File: src/rtl/cc_obstacle_gen.sv
// cc_obstacle_gen: periodic pseudo-random obstacle row generator for the car game
// Ports:
//   CC_OBSTACLE_GEN_CLOCK_50      system clock, rising edge
//   CC_OBSTACLE_GEN_RESET_InLow   asynchronous active-low reset
//   CC_OBSTACLE_GEN_enable_In     game running; low parks the block in IDLE
//   CC_OBSTACLE_GEN_clear_In      synchronous restart of the row sequence
//   CC_OBSTACLE_GEN_ack_In        downstream has taken the current row
//   CC_OBSTACLE_GEN_row_OutBus    obstacle row, 1 = obstacle
//   CC_OBSTACLE_GEN_valid_Out     row is new and not yet acknowledged
//   CC_OBSTACLE_GEN_count_OutBus  rows generated since reset/clear, saturating
// Build option: define OBSTACLE_GEN_DENSITY_EN for sparse (~25%) rows.
module cc_obstacle_gen #(
    parameter int         OBS_DATAWIDTH = 8,
    parameter int         OBS_PERIOD    = 50000000,
    parameter logic [7:0] OBS_SEED      = 8'hA5
) (
    input  logic                     CC_OBSTACLE_GEN_CLOCK_50,
    input  logic                     CC_OBSTACLE_GEN_RESET_InLow,
    input  logic                     CC_OBSTACLE_GEN_enable_In,
    input  logic                     CC_OBSTACLE_GEN_clear_In,
    input  logic                     CC_OBSTACLE_GEN_ack_In,
    output logic [OBS_DATAWIDTH-1:0] CC_OBSTACLE_GEN_row_OutBus,
    output logic                     CC_OBSTACLE_GEN_valid_Out,
    output logic [7:0]               CC_OBSTACLE_GEN_count_OutBus
);
    typedef enum logic [1:0] {IDLE, COUNT, PRESENT} state_t;
    // an all-zero seed would lock the LFSR, so it is replaced by 1
    localparam logic [OBS_DATAWIDTH-1:0] SEED = (OBS_SEED == 8'h00) ? 8'h01 : OBS_SEED;
    localparam logic [25:0] LAST = 26'(OBS_PERIOD - 1);
    state_t                   state_q, state_d;
    logic [25:0]              presc_q, presc_d;
    logic [OBS_DATAWIDTH-1:0] lfsr_q, lfsr_d, lfsr_step, shaped_raw, shaped;
    logic [OBS_DATAWIDTH-1:0] row_q, row_d;
    logic                     valid_q, valid_d;
    logic [7:0]               count_q, count_d;
    always_comb begin
        lfsr_step = {lfsr_q[6:0], lfsr_q[7] ^ lfsr_q[5] ^ lfsr_q[4] ^ lfsr_q[3]};
`ifdef OBSTACLE_GEN_DENSITY_EN
        shaped_raw = lfsr_step & {lfsr_step[3:0], lfsr_step[7:4]};
`else
        shaped_raw = lfsr_step;
`endif
        // a full row would leave the car nowhere to go: open lane 0
        shaped = (shaped_raw == '1) ? {shaped_raw[7:1], 1'b0} : shaped_raw;
    end
    always_comb begin
        state_d = state_q;
        presc_d = presc_q;
        lfsr_d  = lfsr_q;
        row_d   = row_q;
        valid_d = valid_q;
        count_d = count_q;
        if (CC_OBSTACLE_GEN_clear_In) begin
            presc_d = '0;
            lfsr_d  = SEED;
            row_d   = '0;
            valid_d = 1'b0;
            count_d = '0;
            state_d = CC_OBSTACLE_GEN_enable_In ? COUNT : IDLE;
        end else if (!CC_OBSTACLE_GEN_enable_In) begin
            state_d = IDLE;
            valid_d = 1'b0;
        end else begin
            unique case (state_q)
                IDLE: begin
                    state_d = COUNT;
                    presc_d = '0;
                end
                COUNT: begin
                    if (presc_q == LAST) begin
                        lfsr_d  = lfsr_step;
                        row_d   = shaped;
                        valid_d = 1'b1;
                        count_d = (count_q == 8'hFF) ? count_q : count_q + 8'd1;
                        presc_d = '0;
                        state_d = PRESENT;
                    end else begin
                        presc_d = presc_q + 26'd1;
                    end
                end
                PRESENT: begin
                    // prescaler is frozen here so a slow consumer never loses a row
                    if (CC_OBSTACLE_GEN_ack_In) begin
                        valid_d = 1'b0;
                        presc_d = '0;
                        state_d = COUNT;
                    end
                end
                default: state_d = IDLE;
            endcase
        end
    end
    always_ff @(posedge CC_OBSTACLE_GEN_CLOCK_50 or negedge CC_OBSTACLE_GEN_RESET_InLow) begin
        if (!CC_OBSTACLE_GEN_RESET_InLow) begin
            state_q <= IDLE;
            presc_q <= '0;
            lfsr_q  <= SEED;
            row_q   <= '0;
            valid_q <= 1'b0;
            count_q <= '0;
        end else begin
            state_q <= state_d;
            presc_q <= presc_d;
            lfsr_q  <= lfsr_d;
            row_q   <= row_d;
            valid_q <= valid_d;
            count_q <= count_d;
        end
    end
    assign CC_OBSTACLE_GEN_row_OutBus   = row_q;
    assign CC_OBSTACLE_GEN_valid_Out    = valid_q;
    assign CC_OBSTACLE_GEN_count_OutBus = count_q;
endmodule
File: config.mk
export PLATFORM = ihp-sg13g2
export DESIGN_NAME = cc_obstacle_gen
export DESIGN_NICKNAME = d
export VERILOG_FILES = /design/src/rtl/cc_obstacle_gen.sv
export SDC_FILE = /design/constraint.sdc
export NUM_CORES = 1
export LEC_CHECK = 0
export BUFFER_PORTS_ARGS = -buffer_cell sg13g2_buf_2
export CORE_ASPECT_RATIO = 2
export CORE_MARGIN = 20
export CORE_UTILIZATION = 30
export CTS_BUF_LIST = sg13g2_buf_8
export CTS_CLUSTER_DIAMETER = 30
export DETAILED_ROUTE_END_ITERATION = 10
export GPL_TIMING_DRIVEN = 0
export PLACE_DENSITY_LB_ADDON = 0.12
export SETUP_SLACK_MARGIN = 0.02
export SLEW_MARGIN = 25
export SYNTH_ARGS = -nofsm -noshare
export SYNTH_HDL_FRONTEND = slang
export SYNTH_SLANG_ARGS = --single-unit
File: constraint.sdc
create_clock -name CC_OBSTACLE_GEN_CLOCK_50 -period 1.9 [get_ports CC_OBSTACLE_GEN_CLOCK_50]
set_input_delay 0.095 -clock CC_OBSTACLE_GEN_CLOCK_50 [delete_from_list [all_inputs] [get_ports CC_OBSTACLE_GEN_CLOCK_50]]
set_output_delay 0.095 -clock CC_OBSTACLE_GEN_CLOCK_50 [all_outputs]
set_load 0.03 [all_outputs]
# After elaboration in Yosys (flattened, before gate mapping)
# Cells that the tools add are included.
# classes
addsub	2
n_eq_ne	10
mux	30
bitwise_logic	3
reduce_logical	10
# ops
op	count
$mux 26	4
$mux 8	13
$pmux 26 s3	1
$add 26x1->26 const B	1
$eq 26x26->1 const B	1
$eq 8x8->1 const B	2
$reduce_and 3->1	3
$add 8x1->8 const B	1
$mux 2	4
$ne 4x4->1 const B	2
$mux 1	6
$pmux 2 s3	1
$reduce_bool 2->1	3
$ne 4x1->1 const B	1
$reduce_and 4->1	1
$reduce_bool 4->1	1
$ne 3x3->1 const B	1
$xor 1x1->1	3
$eq 2x1->1 const B	1
$eq 2x2->1 const B	1
$logic_not 2->1	1
$ne 2x2->1 const B	1
$pmux 1 s2	1
$reduce_and 2->1	1
# word_totals
ff_bits	53
output_inout_bits	17
word_cells	61

# Depth between registers and ports, before layout
# Gate-level depths: netlist of the first run.
# depth
ltp_word	9
mapped_depth	8
depth_no_buf	5

# Least setup slack after synthesis of the first run
# No wires, ideal clock.
# synth_timing
kind	reg2reg
startpoint	reg presc_q[13]
endpoint	reg count_q[2] (netlist: CC_OBSTACLE_GEN_count_OutBus[2])
setup_time_ns	0.138
arrival_ns	1.204
setup_slack_ns	0.557
stages_incl_launch_ff	8
n_path_buf	2
synth_period_minus_slack_ns	1.343
cell_sequence	dfrbpq_1 > nand4_1 > nor4_1 > and4_1 > buf_2 > buf_2 > nand2_1 > a221oi_1
# synth_between
elab_chain_cells	3
# synth_rtl
element	line	source
start: declaration	31	logic [25:0] presc_q, presc_d;
start signal: assignment	103	presc_q <= presc_d;
$eq 26x26->1	70	if (presc_q == LAST) begin
$reduce_bool 2->1 (no line)	n/a	
$reduce_and 4->1 (no line)	n/a	
end signal: assignment	107	count_q <= count_d;
end: declaration	35	logic [7:0] count_q, count_d;
# No other way between the ends.
# A chain may end at the register's enable or synchronous reset.

# Worst setup path in the final report of the first run
# layout_timing
startpoint	reg presc_q[0]
endpoint	reg lfsr_q[0]
# layout_between
elab_chain_cells	3
# layout_rtl
element	line	source
$eq 26x26->1	70	
$reduce_bool 2->1 (no line)	n/a	
$reduce_and 3->1 (no line)	n/a	
end signal: assignment	104	lfsr_q <= lfsr_d;
end: declaration	32	logic [OBS_DATAWIDTH-1:0] lfsr_q, lfsr_d, lfsr_step, shaped_raw, shaped;
# No other way between the ends.

==> flow_summary.yaml, run 1 <==
placed_design:
  io_buffers: 20
  place_ws_ns: 0.0533
  place_congestion: 0.458
  hpwl_mm: 7.99
worst_setup_path:
  crit_buf_inv: 3
  path_cells: "nand4_1 -> nor2_1 -> and4_1 -> buf_2 -> buf_2 -> buf_1 -> nand2_1 -> a21oi_1"
  slowest_stage: "nor2_1"
  slowest_delay_ns: 0.28
  path_class: "flip-flop to flip-flop"
  start_kind: "flip-flop"
  r2r_end: "lfsr_q[0]"
  r2r_slack_ns: 0.18
  critPathTopFamily: "simple AND/OR/NAND/NOR gates"
  worstPathArrival_ns: 1.77
  r2r_start: "presc_q[0]"
  crit_top_cell: "buf_2"
  cp_max_fo: 8
  reg2reg_depth: 8
  crit_required_ns: 1.95
  setup.worst_path.end_class: "flip-flop"
timing:
  post-route-min-period_ns: 1.72
  fmax_mhz: 582
  slew_headroom_pct: 80.5
  final-max-slew-violation-count: 0
  tightest_slew_ns: 0.490
  fin_setup_tns_ns: 0
  drv_fanout: 0
  rsz0062_at_grt: "no"
  fin_skew_ns: 0.00442
  setup_viol_count_final: 0
  fin_crit_sh_pct: 90.5
  hold_viol: 0
  fin_ws_ns: 0.181
drt:
  initialDrtViolationCount: 115
  routed_via_density: 6.70
  via_count: 2333
  routedWlPerCell_um: 29.9
  dr.pass1.iters: 4
  wl_mm: 10.4
  postRouteAntennaNets: 0
  post-route-drc-count: 0
global_route:
  grt_start_max_net_pins: 9
  grt_pass1_vias: 2318
  grt_overflow: 0
  track_usage_pct: 5.39
  grt_first_pass_wirelength_mm: 16.2
  antenna_found_initial: 0
logic_synthesis:
  synth-xor-area-share_pct: 2.47
  synth_area_leaders: "dfrbpq_1 51%, a21oi_1 6.7%, o21ai_1 6.2%, nand2_1 3.9%, or3_1 3.8%"
  syn_nets: 299
  synth-compound-area-share_pct: 14.9
  yosys.area_share.simple_pct: 26.8
  synthMuxAreaShare_pct: 0.771
  ys_seq_area_share_pct: 51.0
  synth_area_um2: 4710
  ys_types: 30
  synth_top_area_share_pct: 51.0
  postSynthCellCount: 294
  yosys_register_bits: 49
  synth_comb_area_leader: "simple AND/OR/NAND/NOR gates"
  ys_warn_count: 1
  syn_area_per_cell_um2: 16.0
  post-synth-top-area-cell: "dfrbpq_1"
hold_path:
  min_path_cells: 3
  hold_class: "input port to flip-flop"
  hold_path_end: "state_q[0]"
  min_from: "CC_OBSTACLE_GEN_enable_In"
floorplanning:
  io-pin-count: 22
  core-area_um2: 15400
  dieArea_um2: 27900
  die_x_um: 129
  rows: 46
  die_h_um: 217
  initial_utilization_pct: 30.7
  well_tap_count: 0
final_layout:
  final_nets: 348
  antenna_cells: 0
  drive_gt1_share_pct: 10.9
  fill_cells: 1015
  area_delta_synth_final_pct: 12.4
  utilization_pct: 34.5
flow_run:
  maxCapViolCount: 0
clock_tree:
  clk_latency_ns: 0.18
  clock-sinks: 49
  clockBufferDepth: 2
  cts_tree: "built"
  cts_max_level: 3
  cts_inserted_buffers: 9
  hold_buffers: 0
  cts_root_buffer: "buf_8"
  clk_pin_slew_ns: 0.03
status:
  status: "finished clean"
power_and_ir_drop:
  vdd_ir_drop_max_v: 0.00197
  cellPowerDensity_nw_per_um2: 399
  p_leak_nw: 645
-- cell usage in the layout (no fill, tap or decap), types with 3 or more instances in the layout --
cell	count
buf_1	27
nand2_1	25
a221oi_1	3
a21oi_1	35
dfrbpq_1	49
nand2b_1	12
nor4_1	4
o21ai_1	32
nor2_1	18
and2_1	9
a21o_1	3
and4_1	3
buf_2	22
nor3_1	6
buf_8	9
nand4_1	15
inv_1	23
nor2b_1	5
nand3_1	10
xnor2_1	6
and3_1	3
or3_1	14
-- state kept, by name, indices dropped and copies added, names as in the netlist --
signal	flops
presc_q	26
CC_OBSTACLE_GEN_count_OutBus	8
lfsr_q	8
CC_OBSTACLE_GEN_row_OutBus	4
state_q	2
CC_OBSTACLE_GEN_valid_Out	1
-- cell type report --
type,count,area (um2),share of cell area [%]
clock inverters,7,38.1,0.720
repair buffers,38,319,6.03
multi-input cells,216,2130,40.2
inverters,16,87.1,1.65
plain buffers,13,105,1.99
flip-flops and latches,49,2400,45.4
clock buffers,9,212,4.01
-- cell families (layout without fill, tap and decap cells) --
family | after synthesis | in the layout
AOI/OAI and AO/OA | 74 | 74
xor gates and xnor gates | 8 | 8
buffers and inverters | 29 | 83
DFF | 49 | 49
muxes | 2 | 2
and+or+nand+nor | 132 | 132
-- repair_timing --
action	4_1_cts	5_1_grt
setup endpoints to repair	0	17
gates resized for setup	0	2
setup buffers	0	2
-- metal layers --
layer | up-vias | part of all wire, % | global-route usage (%) | wire [um]
Metal1 | 1190 | - | - | -
Metal2 | 1100 | 64 | 16.1 | 6640
Metal3 | 43 | 34 | 6.47 | 3510
Metal4 | 0 | 2.4 | 0 | 248
Metal5 | - | 0 | 0 | 0
-- synth_stat cells (all sizes together) --
cell,count
a21o,3
a21oi,35
a221oi,3
a22oi,1
and2,9
and3,3
and4,3
buf,13
dfrbpq,49
inv,16
mux2,2
nand2,25
nand2b,12
nand3,10
nand4,15
nor2,20
nor2b,5
nor3,6
nor4,6
o21ai,32
or2,1
or3,15
or4,2
xnor2,6
xor2,2
-- metrics by stage --
stage	power [W]	cell area [um2]	cells	hold WS, ns
finish	0.00211	5290	348	0.132
global placement	0.00148	4890	314	0.285
global route	0.00218	5290	348	0.129
CTS	0.00213	5260	346	0.118
detailed placement	0.00149	5010	330	0.290
floorplan	0.00145	4710	294	0.192
-- worst register-to-register path, delay by kind of cell (launching register included) --
family,cells,stage delay [ns]
AOI/OAI and AO/OA,1,0.09
buffers and inverters,3,0.45
DFF,1,0.24
and+or+nand+nor,4,0.82
-- worst max-delay path by stage --
| stage | startpoint | end | slack, ns | cells past startpoint |
|---|---|---|---|---|
| floorplan | presc_q[13] | CC_OBSTACLE_GEN_count_OutBus[2] | 0.56 | 7 |
| global placement | presc_q[13] | presc_q[12] | 0.18 | 5 |
| detailed placement | presc_q[13] | presc_q[23] | 0.05 | 6 |
| CTS | presc_q[13] | presc_q[15] | 0.04 | 6 |
| global route | presc_q[0] | presc_q[13] | 0.02 | 6 |
| finish | presc_q[0] | lfsr_q[0] | 0.18 | 8 |
-- where the power goes --
group          switching (W)  total [W]  internal [W]
combinational      0.0000494  0.0000652     0.0000157
clock               0.000278   0.000638      0.000360
sequential        0.00000497    0.00141       0.00140
total               0.000332    0.00211       0.00178
No activity file was read; power rests on OpenSTA's default activity.
==> run 2, diff against run 1 <==
--- a/config.mk
+++ b/config.mk
@@ -7,13 +7,12 @@
 export LEC_CHECK = 0
 export BUFFER_PORTS_ARGS = -buffer_cell sg13g2_buf_2
 export CORE_ASPECT_RATIO = 2
-export CORE_MARGIN = 20
+export CORE_MARGIN = 35
 export CORE_UTILIZATION = 30
 export CTS_BUF_LIST = sg13g2_buf_8
 export CTS_CLUSTER_DIAMETER = 30
 export DETAILED_ROUTE_END_ITERATION = 10
 export GPL_TIMING_DRIVEN = 0
-export PLACE_DENSITY_LB_ADDON = 0.12
 export SETUP_SLACK_MARGIN = 0.02
 export SLEW_MARGIN = 25
 export SYNTH_ARGS = -nofsm -noshare
==> run 2 against run 1 <==
Against the previous run: combinational power down 5.5%; via count rose by 2.6%; register-to-register slack improved by 0.05 ns; core utilization fell by 0.094 points; critical endpoint is now CC_OBSTACLE_GEN_row_OutBus[2]; largest cell class unchanged; highest routed layer unchanged.
==> flow_summary.yaml, run 2 (synthesized netlist as in run 1, its figures left out) <==
floorplanning:
  rows: 46
  well_tap_count: 0
  core-area_um2: 15400
  die_h_um: 247
  dieArea_um2: 39200
  die_x_um: 159
  initial_utilization_pct: 30.7
  io-pin-count: 22
power_and_ir_drop:
  p_leak_nw: 648
  power.total_w: 0.00210
  cellPowerDensity_nw_per_um2: 397
  vdd_ir_drop_max_v: 0.00186
timing:
  hold_viol: 0
  rsz0062_at_grt: "no"
  tightest_slew_ns: 0.435
  setup_viol_count_final: 0
  drv_fanout: 0
  fmax_mhz: 600
  slew_headroom_pct: 82.6
  fin_crit_sh_pct: 87.7
  final-max-slew-violation-count: 0
  post-route-min-period_ns: 1.67
  fin_setup_tns_ns: 0
  fin_skew_ns: 0.00338
status:
  status: "finished clean"
placed_design:
  place_congestion: 0.494
  io_buffers: 20
  hpwl_mm: 7.81
  placedCellCount: 330
global_route:
  grt_overflow: 0
  grt_pass1_vias: 2261
  track_usage_pct: 3.45
  antenna_found_initial: 0
  grt_start_max_net_pins: 9
  grt_first_pass_wirelength_mm: 15.4
worst_setup_path:
  path_class: "flip-flop to flip-flop"
  crit_buf_inv: 3
  slowest_delay_ns: 0.25
  cp_max_fo: 8
  setup.worst_path.end_class: "flip-flop"
  path_cells: "nand4_1 -> nor2_1 -> and4_1 -> buf_2 -> buf_2 -> buf_1 -> nand2_1 -> a21oi_1"
  crit_required_ns: 1.95
  crit_top_cell: "buf_2"
  critPathTopFamily: "simple AND/OR/NAND/NOR gates"
  worstPathArrival_ns: 1.71
  slowest_stage: "nor2_1"
  r2r_slack_ns: 0.23
  start_kind: "flip-flop"
clock_tree:
  cts_root_buffer: "buf_8"
  clockBufferDepth: 2
  clk_pin_slew_ns: 0.03
  cts_max_level: 3
  cts_tree: "built"
  cts_inserted_buffers: 9
  clk_latency_ns: 0.18
  clock-sinks: 49
final_layout:
  area_delta_synth_final_pct: 12.1
  final_nets: 348
  largest_reg_flops: 26
  antenna_cells: 0
  utilization_pct: 34.4
  final_cell_mix: "49 x dfrbpq_1, 35 x a21oi_1, 32 x o21ai_1, 27 x buf_1, 25 x nand2_1"
  largest_register: "presc_q"
  final_cells: 348
  final_common_cell: "dfrbpq_1"
  fill_cells: 1008
  drive_gt1_share_pct: 10.3
drt:
  routed_via_density: 6.88
  wl_mm: 9.87
  dr.pass1.iters: 4
  routedWlPerCell_um: 28.4
  via_count: 2393
  wl_metal4_um: 612
  dr_wl_metal3_mm: 3.63
  post-route-drc-count: 0
  initialDrtViolationCount: 155
  postRouteAntennaNets: 0
  metal2Wirelength_mm: 5.62
hold_path:
  hold_class: "input port to flip-flop"
flow_run:
  maxCapViolCount: 0
==> run 2: path summary, 6_finish.rpt <==
kind                                               startpoint                            end  cells after the start
min in group asynchronous         CC_OBSTACLE_GEN_RESET_InLow                      lfsr_q[7]                      2
worst min-delay path                CC_OBSTACLE_GEN_enable_In                     state_q[0]                      3
max in group asynchronous         CC_OBSTACLE_GEN_RESET_InLow      CC_OBSTACLE_GEN_valid_Out                      3
worst min register to register  CC_OBSTACLE_GEN_row_OutBus[5]  CC_OBSTACLE_GEN_row_OutBus[5]                      2
worst max-delay path                               presc_q[0]  CC_OBSTACLE_GEN_row_OutBus[2]                      8
worst max register to register                     presc_q[0]  CC_OBSTACLE_GEN_row_OutBus[2]                      8
==> run 2: final cells by class <==
class / instances / area (um2) / area share [%]
Timing Repair Buffer: 38 / 319 / 6.05
Multi-Input combinational cell: 216 / 2120 / 40.1
Clock inverter: 7 / 38.1 / 0.722
Sequential cell: 49 / 2400 / 45.5
Inverter: 16 / 87.1 / 1.65
Buffer: 13 / 105 / 1.99
Clock buffer: 9 / 212 / 4.02
==> run 2: per-layer routing <==
layer	share of wire [%]	global-route usage [%]
Metal2	57	10.0
Metal3	37	4.34
Metal4	6.2	0.134
Metal5	0	0
==> run 2: repair_timing <==
item                       in CTS  in global routing
setup endpoints to repair       0                 10
setup buffers                   0                  2
resized for setup               0                  0
hold buffers                    0                  0
==> run 2: report_power, final <==
group / internal [W] / total (W) / switching (W)
Sequential: 0.00140 / 0.00141 / 0.00000436
Combinational: 0.0000156 / 0.0000616 / 0.0000459
Clock: 0.000360 / 0.000629 / 0.000269
==> run 2: per-stage QoR <==
| stage | instance area, um2 | setup slack [ns] | hold slack, ns |
|---|---|---|---|
| 2_1_floorplan | 4710 | 0.557 | 0.192 |
| 3_3_place_gp | 4890 | 0.193 | 0.288 |
| 3_5_place_dp | 5010 | 0.123 | 0.296 |
| 4_1_cts | 5260 | 0.106 | 0.107 |
| 5_1_grt | 5280 | 0.0923 | 0.114 |
| 6_report | 5280 | 0.234 | 0.117 |
==> run 2: worst reg2reg max path: stages (launching register included) <==
cell,delay (ns)
dfrbpq_1,0.24
nand4_1,0.22
nor2_1,0.25
and4_1,0.20
buf_2,0.13
buf_2,0.12
buf_1,0.17
nand2_1,0.12
a21oi_1,0.09
==> run 3, diff against run 2 <==
--- a/config.mk
+++ b/config.mk
@@ -5,16 +5,16 @@
 export SDC_FILE = /design/constraint.sdc
 export NUM_CORES = 1
 export LEC_CHECK = 0
-export BUFFER_PORTS_ARGS = -buffer_cell sg13g2_buf_2
 export CORE_ASPECT_RATIO = 2
 export CORE_MARGIN = 35
 export CORE_UTILIZATION = 30
 export CTS_BUF_LIST = sg13g2_buf_8
 export CTS_CLUSTER_DIAMETER = 30
 export DETAILED_ROUTE_END_ITERATION = 10
+export DONT_BUFFER_PORTS = 1
 export GPL_TIMING_DRIVEN = 0
 export SETUP_SLACK_MARGIN = 0.02
-export SLEW_MARGIN = 25
+export SLEW_MARGIN = 5
 export SYNTH_ARGS = -nofsm -noshare
 export SYNTH_HDL_FRONTEND = slang
 export SYNTH_SLANG_ARGS = --single-unit
==> run 3 against run 2 <==
Against the previous run: clock power shrank 1%; clock skew is essentially flat; die area unchanged; register-to-register slack worse by 0.03 ns; via count fell by 5.2%; cell area shrank 4.7%; count of clock-buffer cells in the layout did not move; power shrank 1.3%; sequential power barely moved; combinational power is 32% lower; sequential share of layout area grew 2.2 points.
==> flow_summary.yaml, run 3 (synthesized netlist as in run 1, its figures left out) <==
worst_setup_path:
  cp_max_fo: 8
  setup.worst_path.end_class: "flip-flop"
  critPathTopFamily: "simple AND/OR/NAND/NOR gates"
  crit_buf_inv: 3
  crit_top_cell: "buf_2"
  start_kind: "flip-flop"
  slowest_delay_ns: 0.28
  slowest_stage: "nor2_1"
  startpoint: "presc_q[0]"
  crit_required_ns: 1.95
  path_class: "flip-flop to flip-flop"
  path_cells: "nand4_1 -> nor2_1 -> and4_1 -> buf_2 -> buf_2 -> buf_1 -> nand2_1 -> a21oi_1"
  r2r_start: "presc_q[0]"
  worstPathArrival_ns: 1.75
clock_tree:
  hold_buffers: 0
  cts_max_level: 3
  clk_pin_slew_ns: 0.03
  clockBufferDepth: 2
  cts_inserted_buffers: 9
  cts_resized: 0
  clk_latency_ns: 0.18
  cts_tree: "built"
  post_cts.repair.setup_buffers: 0
  clock-sinks: 49
  cts_root_buffer: "buf_8"
power_and_ir_drop:
  pwr-share-comb_pct: 2.0
  clkPwrFrac_pct: 30.0
  switchingPower_w: 0.000295
  p_int_w: 0.00177
  p_seq_share_pct: 68.0
  cellPowerDensity_nw_per_um2: 411
  p_sw_share_pct: 14.3
  p_leak_nw: 660
  vdd_ir_drop_max_v: 0.00179
  power.total_w: 0.00207
floorplanning:
  well_tap_count: 0
  die_x_um: 159
  die_h_um: 247
  core-area_um2: 15400
  rows: 46
  io-pin-count: 22
  dieArea_um2: 39200
  initial_utilization_pct: 30.7
final_layout:
  design_area_um2: 5030
  largest_reg_flops: 26
  antenna_cells: 0
  drive_gt1_share_pct: 5.02
  final_common_cell: "dfrbpq_1"
  final_cells: 319
  area_delta_synth_final_pct: 6.86
  final_cell_mix: "49 x dfrbpq_1, 35 x a21oi_1, 32 x o21ai_1, 25 x nand2_1, 23 x inv_1"
  final_nets: 319
  largest_register: "presc_q"
drt:
  dr_wl_metal3_mm: 3.49
  post-route-drc-count: 0
  routedWlPerCell_um: 29.5
  metal2Wirelength_mm: 5.22
  wl_metal4_um: 695
  postRouteAntennaNets: 0
  dr.pass1.iters: 4
  initialDrtViolationCount: 147
  wl_mm: 9.40
  via_count: 2268
  routed_via_density: 7.11
global_route:
  grt_first_pass_wirelength_mm: 14.9
  grt_overflow: 0
  antenna_found_initial: 0
  grt_pass1_vias: 2119
  grt_start_max_net_pins: 50
  track_usage_pct: 3.34
timing:
  fin_setup_tns_ns: 0
  fin_skew_ns: 0.00320
  drv_fanout: 0
  tightest_slew_ns: 0.447
  slew_headroom_pct: 82.2
  hold_viol: 0
  post-route-min-period_ns: 1.70
  fin_crit_sh_pct: 89.5
  setup_viol_count_final: 0
  rsz0062_at_grt: "no"
  fmax_mhz: 588
  final-max-slew-violation-count: 0
flow_run:
  maxCapViolCount: 0
status:
  status: "finished clean"
placed_design:
  place_congestion: 0.488
  hpwl_mm: 7.19
  place_area_um2: 4770
  io_buffers: 0
  placedCellCount: 302
hold_path:
  hold_class: "input port to asynchronous set/reset pin"
[run 3: changes by cell type in the layout (fill, tap and decap cells not counted)]
cell,delta
buf_1,-9
buf_2,-20
[run 3: power groups by stage]
stage	sequential, W	combinational, W	clock, W
after CTS	0.00141	0.0000423	0.000639
after global placement	0.00142	0.0000379	0
final	0.00141	0.0000419	0.000620
after floorplan	0.00142	0.0000268	0
after detailed placement	0.00142	0.0000419	0
after global routing	0.00141	0.0000476	0.000677
[run 3: area by class of cell]
cell class / count / area [um2]
Fill cell: 1020 / 10300
Sequential cell: 49 / 2400
Multi-Input combinational cell: 216 / 2120
Clock buffer: 9 / 212
Buffer: 13 / 105
Inverter: 16 / 87.1
Timing Repair Buffer: 9 / 72.6
Clock inverter: 7 / 38.1
[run 3: metal layers]
| metal | vias up | part of all wire (%) | global-route usage (%) |
|---|---|---|---|
| Metal5 | - | 0 | 0 |
| Metal4 | 0 | 7.4 | 0 |
| Metal3 | 90 | 37 | 4.07 |
| Metal2 | 1057 | 56 | 9.99 |
| Metal1 | 1121 | - | - |
[run 3: worst paths after layout]
check	endpoint	slack, ns	cells past startpoint
worst max-delay path	CC_OBSTACLE_GEN_row_OutBus[2]	0.20	8
worst min-delay path	presc_q[3]	0.02	0
worst max register to register	CC_OBSTACLE_GEN_row_OutBus[2]	0.20	8
min in group CC_OBSTACLE_GEN_CLOCK_50	state_q[0]	0.03	2
worst min register to register	lfsr_q[0]	0.31	2
max in group asynchronous	presc_q[0]	1.83	0
[run 3: per-stage QoR]
stage               worst slack (ns)  utilization (%)  hold slack (ns)
floorplan                      0.557                -            0.192
global placement               0.179             30.7            0.214
detailed placement             0.130             31.0            0.213
CTS                            0.120             32.7           0.0237
global route                  0.0501             32.8           0.0189
finish                         0.199             32.8           0.0201
